==> src/rtl/dmem_defs_pkg.sv <==
// Shared definitions for the data-memory responder: FSM encodings,
// the default data width and the value returned on error/write responses.
package dmem_defs;

  localparam int DATA_W_DEF = 16;
  localparam logic [DATA_W_DEF-1:0] ERR_RDATA = 16'h0000;

  typedef enum logic [1:0] {
    ST_IDLE = 2'd0,
    ST_WAIT = 2'd1,
    ST_RESP = 2'd2
  } state_e;

endpackage

==> src/rtl/dmem_array.sv <==
// Word-addressed data memory: synchronous write, combinational read.
// Contents are deliberately not reset.
module dmem_array #(
  parameter int DATA_W = 16,
  parameter int DEPTH  = 256
) (
  input  logic                     clk,
  input  logic                     we_i,
  input  logic [$clog2(DEPTH)-1:0] addr_i,
  input  logic [DATA_W-1:0]        wdata_i,
  output logic [DATA_W-1:0]        rdata_o
);

  logic [DATA_W-1:0] mem_q [DEPTH];

  // Write port
  always_ff @(posedge clk) begin
    if (we_i) begin
      mem_q[addr_i] <= wdata_i;
    end
  end

  assign rdata_o = mem_q[addr_i];

endmodule

==> src/rtl/dmem_responder.sv <==
// Load/store memory responder: one request at a time, fixed wait states,
// then a read-data or write-acknowledge response held until accepted.
module dmem_responder
  import dmem_defs::*;
#(
  parameter int DATA_W      = DATA_W_DEF,
  parameter int ADDR_W      = 16,
  parameter int DEPTH       = 256,
  parameter int WAIT_STATES = 2
) (
  input  logic              clk,
  input  logic              reset,
  input  logic              req_valid,
  output logic              req_ready,
  input  logic              req_we,
  input  logic [ADDR_W-1:0] req_addr,
  input  logic [DATA_W-1:0] req_wdata,
  output logic              rsp_valid,
  input  logic              rsp_ready,
  output logic [DATA_W-1:0] rsp_rdata,
  output logic              rsp_err,
  output logic              busy
);

  localparam int IDX_W = $clog2(DEPTH);
  localparam logic [3:0] CNT_INIT = (WAIT_STATES == 0) ? 4'd0 : 4'(WAIT_STATES - 1);

  state_e            state_q, state_d;
  logic [3:0]        cnt_q, cnt_d;
  logic              we_q, we_d;
  logic [ADDR_W-1:0] addr_q, addr_d;
  logic [DATA_W-1:0] wdata_q, wdata_d;
  logic              rsp_valid_q, rsp_valid_d;
  logic [DATA_W-1:0] rsp_rdata_q, rsp_rdata_d;
  logic              rsp_err_q, rsp_err_d;

  logic              acc_we_s;
  logic [ADDR_W-1:0] acc_addr_s;
  logic [DATA_W-1:0] acc_wdata_s;
  logic              in_range_s;
  logic              enter_resp_s;
  logic              mem_we_s;
  logic [DATA_W-1:0] mem_rdata_s;

  // With zero wait states the access happens on the accept edge, so take
  // the live request fields while IDLE and the latched ones otherwise.
  assign acc_we_s     = (state_q == ST_IDLE) ? req_we    : we_q;
  assign acc_addr_s   = (state_q == ST_IDLE) ? req_addr  : addr_q;
  assign acc_wdata_s  = (state_q == ST_IDLE) ? req_wdata : wdata_q;
  assign in_range_s   = (32'(acc_addr_s) < 32'(DEPTH));
  assign enter_resp_s = (state_d == ST_RESP) && (state_q != ST_RESP);
  assign mem_we_s     = enter_resp_s && acc_we_s && in_range_s;

  dmem_array #(
    .DATA_W (DATA_W),
    .DEPTH  (DEPTH)
  ) u_array (
    .clk     (clk),
    .we_i    (mem_we_s),
    .addr_i  (acc_addr_s[IDX_W-1:0]),
    .wdata_i (acc_wdata_s),
    .rdata_o (mem_rdata_s)
  );

  // Next-state, wait counter and request capture
  always_comb begin
    state_d = state_q;
    cnt_d   = cnt_q;
    we_d    = we_q;
    addr_d  = addr_q;
    wdata_d = wdata_q;
    case (state_q)
      ST_IDLE: begin
        if (req_valid) begin
          we_d    = req_we;
          addr_d  = req_addr;
          wdata_d = req_wdata;
          if (WAIT_STATES == 0) begin
            state_d = ST_RESP;
          end else begin
            state_d = ST_WAIT;
            cnt_d   = CNT_INIT;
          end
        end else begin
          state_d = ST_IDLE;
        end
      end
      ST_WAIT: begin
        if (cnt_q == 4'd0) begin
          state_d = ST_RESP;
        end else begin
          cnt_d = cnt_q - 4'd1;
        end
      end
      ST_RESP: begin
        if (rsp_ready) begin
          state_d = ST_IDLE;
        end else begin
          state_d = ST_RESP;
        end
      end
      default: begin
        state_d = ST_IDLE;
        cnt_d   = 4'd0;
      end
    endcase
  end

  // Response registers: loaded on entry to RESP, held until retired
  always_comb begin
    rsp_valid_d = (state_d == ST_RESP);
    rsp_rdata_d = rsp_rdata_q;
    rsp_err_d   = rsp_err_q;
    if (enter_resp_s) begin
      rsp_err_d   = !in_range_s;
      rsp_rdata_d = (in_range_s && !acc_we_s) ? mem_rdata_s : DATA_W'(ERR_RDATA);
    end else if (state_d == ST_IDLE) begin
      rsp_err_d   = 1'b0;
      rsp_rdata_d = DATA_W'(ERR_RDATA);
    end else begin
      rsp_err_d   = rsp_err_q;
      rsp_rdata_d = rsp_rdata_q;
    end
  end

  // State and response storage
  always_ff @(posedge clk or negedge reset) begin
    if (!reset) begin
      state_q     <= ST_IDLE;
      cnt_q       <= 4'd0;
      we_q        <= 1'b0;
      addr_q      <= {ADDR_W{1'b0}};
      wdata_q     <= {DATA_W{1'b0}};
      rsp_valid_q <= 1'b0;
      rsp_rdata_q <= {DATA_W{1'b0}};
      rsp_err_q   <= 1'b0;
    end else begin
      state_q     <= state_d;
      cnt_q       <= cnt_d;
      we_q        <= we_d;
      addr_q      <= addr_d;
      wdata_q     <= wdata_d;
      rsp_valid_q <= rsp_valid_d;
      rsp_rdata_q <= rsp_rdata_d;
      rsp_err_q   <= rsp_err_d;
    end
  end

  assign req_ready = (state_q == ST_IDLE);
  assign busy      = (state_q != ST_IDLE);
  assign rsp_valid = rsp_valid_q;
  assign rsp_rdata = rsp_rdata_q;
  assign rsp_err   = rsp_err_q;

endmodule

==> config.mk <==
export PLATFORM = ihp-sg13g2
export DESIGN_NAME = dmem_responder
export DESIGN_NICKNAME = d
export VERILOG_FILES = /design/src/rtl/dmem_defs_pkg.sv /design/src/rtl/dmem_array.sv /design/src/rtl/dmem_responder.sv
export SDC_FILE = /design/constraint.sdc
export NUM_CORES = 2
export LEC_CHECK = 0
export BUFFER_PORTS_ARGS = -buffer_cell sg13g2_buf_4
export CORE_MARGIN = 30
export CORE_UTILIZATION = 42
export CTS_BUF_LIST = sg13g2_buf_8
export CTS_CLUSTER_DIAMETER = 150
export DETAILED_ROUTE_END_ITERATION = 8
export MAX_ROUTING_LAYER = Metal4
export PLACE_DENSITY_LB_ADDON = 0.08
export SLEW_MARGIN = 10
export SYNTH_ARGS = -nofsm -noshare
export SYNTH_HDL_FRONTEND = slang
export SYNTH_SLANG_ARGS = --single-unit
export TNS_END_PERCENT = 5
==> constraint.sdc <==
create_clock -name clk -period 3.3 [get_ports clk]
set_clock_uncertainty 0.2 [all_clocks]
set_input_delay 0.99 -clock clk [delete_from_list [all_inputs] [get_ports clk]]
set_output_delay 0.99 -clock clk [all_outputs]
set_load 0.02 [all_outputs]
==> summary.txt <==
Status
  – Status: finished, violations left
  – Violated checks: fanout limit

Drt
  – Routed WL per cell: around 36 um
  – Vias post-DR: between 150k and 200k
  – Number of DRC markers in iteration 0: between 8000 and 9000
  – Drt first pass iters: 5
  – Drt drc: 0
  – Drt via density: 6.07
  – Final WL: 923 mm
  – Antenna violation net count after detailed routing: 0

Critical path
  – Critical path class: input port to flip-flop
  – Worst setup SP type: input port
  – Reg2reg path depth: 16
  – FF-to-FF End: rsp_rdata[8]
  – Crit end category: flip-flop
  – Worst r2r src: rsp_valid
  – Worst path cell trace: buf_4 > nor2b_1 > mux2_2 > buf_16 > buf_2 > buf_4 > buf_4 > buf_2 > a22oi_1 > a21oi_2 > nor4_2 > buf_2 > nor2_1 > nor4_2 > and4_1 > o21ai_1
  – Largest stage delay, worst path: 520 ps
  – Crit Path Max Fanout: 7
  – R2r setup slk: 110 ps
  – Slowest cell on crit path: nor4_2
  – Launch point of the worst path: req_addr[0]
  – Worst Path Arrival: 3590 ps
  – CP endpoint: rsp_rdata[15]
  – WP data required: between 3000 and 4000 ps

Synthesis
  – Post-synthesis sequential area ratio: 0.581
  – Synth area leader: dfrbpq_1
  – Average size of a mapped cell: 18.7 um2
  – Unique cell type count in the Yosys netlist: 37
  – Synth Register Bits: 4152
  – Yosys top cell area share: 0.581
  – Post-Syn Area: roughly 350000 um2
  – Synth top area cells: dfrbpq_1 58%, a21oi_1 13%, nor2_1 9.3%, a22oi_1 6.5%, buf_8 6.0%
  – YS warnings: 1
  – Cells after Synth: 18700

Pwr
  – PwrDens: 319 nW/um2
  – Power Total: 134 mW
  – Peak supply drop: 9.70 mV
  – Leakage Power: 28300 nW

STA
  – Worst-Margin Slew: 807 ps
  – Hold Vio Cnt, Final: 0
  – Slew margin rel.: 0.678
  – Max-fanout violation count: 4
  – Fin crit share: 0.986
  – RSZ-0062 raised after global routing: true
  – Setup violations, final: 0
  – Fmax: 0.307 GHz
  – Final Critical Period: 3250 ps
  – Max-slew violation count: 0

Min path
  – Hold crit path type: flip-flop to flip-flop
  – Hold Path Origin: rsp_err
  – Hold Path Stages: 2

Die
  – Total die area: ~950000 um2
  – DIE WIDTH: ~970 um
  – Top-level I/O count: 57
  – # Taps: 0
  – Die height: 973 um
  – Core area: 832000 um2
  – Starting Density: 0.421
  – Std cell rows: 241

Global route
  – Largest net degree at the start of global routing: 17
  – First-pass GRT wire length: 1310 mm
  – GR Util All Layers: 0.167
  – Vias in the first global route: 160000
  – GR Overflow Total: 0
  – Antenna violations before repair: 34

Clocking
  – Worst-skew pair later-pin latency: 680 ps
  – Hold_buf cts: 0
  – CTS tree: done
  – CTS sink cnt: around 4200
  – Root Driver: buf_8
  – Clk slew on worst S/H paths: 30 ps
  – CTS Buf Count: ~720
  – CTS Buffer Depth: 5
  – CTS HTree Levels: 7

Finish
  – Synthesis-to-layout area growth: 20.2%
  – Final #Nets: 25700
  – Most frequent cells in the layout: 5097 x a21oi_1, 4471 x nor2_1, 4151 x dfrbpq_1
  – Most common cell after layout, fill and taps aside: a21oi_1
  – Ratio of cells with drive above 1 in the final layout: 0.142
  – Fin cells: 25700

Place
  – GP Congestion: roughly 0.59
  – Final HPWL DP: 727 mm
  – Placed cells: 24900
  – # port buffers: 56

Flow run
  – Max-Cap Viols: 0
cell usage after synthesis:
library cell and number:
a21oi_1 5126, nor2_1 4476, dfrbpq_1 4152, a22oi_1 2101
buf_8 897, buf_4 567, buf_1 492, buf_2 245
nor4_1 170, or4_1 92, nand2_1 57, nor2_2 57
buf_16 49, o21ai_1 38, mux2_1 37, nor4_2 33
and2_1 29, a21oi_2 20, nand2_2 12, nand3b_1 12
nand2b_1 11, and4_1 9, nand3_1 9, nor2b_1 9
nand4_1 8, or3_1 6, a21o_1 5, a221oi_1 5
inv_1 5, nor3_1 4, nor2b_2 2, inv_2 1
inv_4 1, nor3_2 1, or2_1 1, or2_2 1
tiehi 1
cell families after synthesis:
kind of cell / synth area share
buf+inv: 0.107
other cells: 0.0000207
simple gates: 0.110
mux: 0.00192
compound gates: 0.200
flops: 0.581
critical path, delay by kind of cell:
kind                   cells  cell delay [ps]
multiplexers               1              180
AO/OA/AOI/OAI              3              310
buffers and inverters      7              870
AND/OR/NAND/NOR            5             1210
report_power, final:
group | total (mW) | switching (mW) | internal, mW
Combinational | 35.9 | 24.1 | 11.8
Sequential | 68.6 | 0.124 | 68.4
Clock | 29.9 | 13.6 | 16.3
Total | 134 | 37.8 | 96.5
flip-flops by register name, indices dropped and copies added (netlist names):
| register | count |
|---|---|
| cnt_q | 4 |
| u_array.mem_q | 4096 |
| rsp_rdata | 16 |
| we_q | 1 |
| rsp_err | 1 |
| addr_q | 16 |
| rsp_valid | 1 |
| state_q | 1 |
| wdata_q | 16 |
worst min path at each step:
stage,slack (ps),to
after global routing,20,wdata_q[2]
after CTS,60,wdata_q[5]
final,80,rsp_err
after detailed placement,80,rsp_err
after floorplan,80,cnt_q[3]
after global placement,70,rsp_err
per-stage QoR:
stage	setup TNS [ps]	instance area (um2)	util	hold WS (ps)	setup slack, ps
6_report	0	421000	0.506	79.8	47.7
5_1_grt	-1120	421000	0.506	23.6	-151
4_1_cts	-536	420000	0.505	55.2	-204
3_5_place_dp	-154140	402000	0.483	75.4	-1230
3_3_place_gp	-118740	402000	0.483	72.2	-1290
2_1_floorplan	0	380000	-	75.7	645
repair_timing:
item | CTS | global route
cloned | 0 | 0
pin swaps | 27 | 68
endpoints found under the hold margin | 0 | 0
setup buffers | 7 | 40
setup endpoints to repair | 15 | 14
gates resized for setup | 65 | 132
metal layers:
| metal | up-vias | routed length (um) | part of all wire | track usage |
|---|---|---|---|---|
| Metal4 | 0 | 27400 | 0.030 | 0.00280 |
| Metal1 | 79000 | - | - | - |
| Metal2 | 74100 | 448000 | 0.49 | 0.271 |
| Metal3 | 2821 | 448000 | 0.49 | 0.217 |
| Metal5 | - | 0 | 0 | - |
layout make-up:
class,count,area [um2]
flip-flops and latches,4152,203000
multi-input cells,12300,110000
tie cells,4096,29700
clock inverters,1,10.9
repair buffers,4367,60700
clock buffers,726,17100
fillers,47000,411000
diodes,9,49.0
inverters,7,52.6
Power figures use the tool's default switching activity.
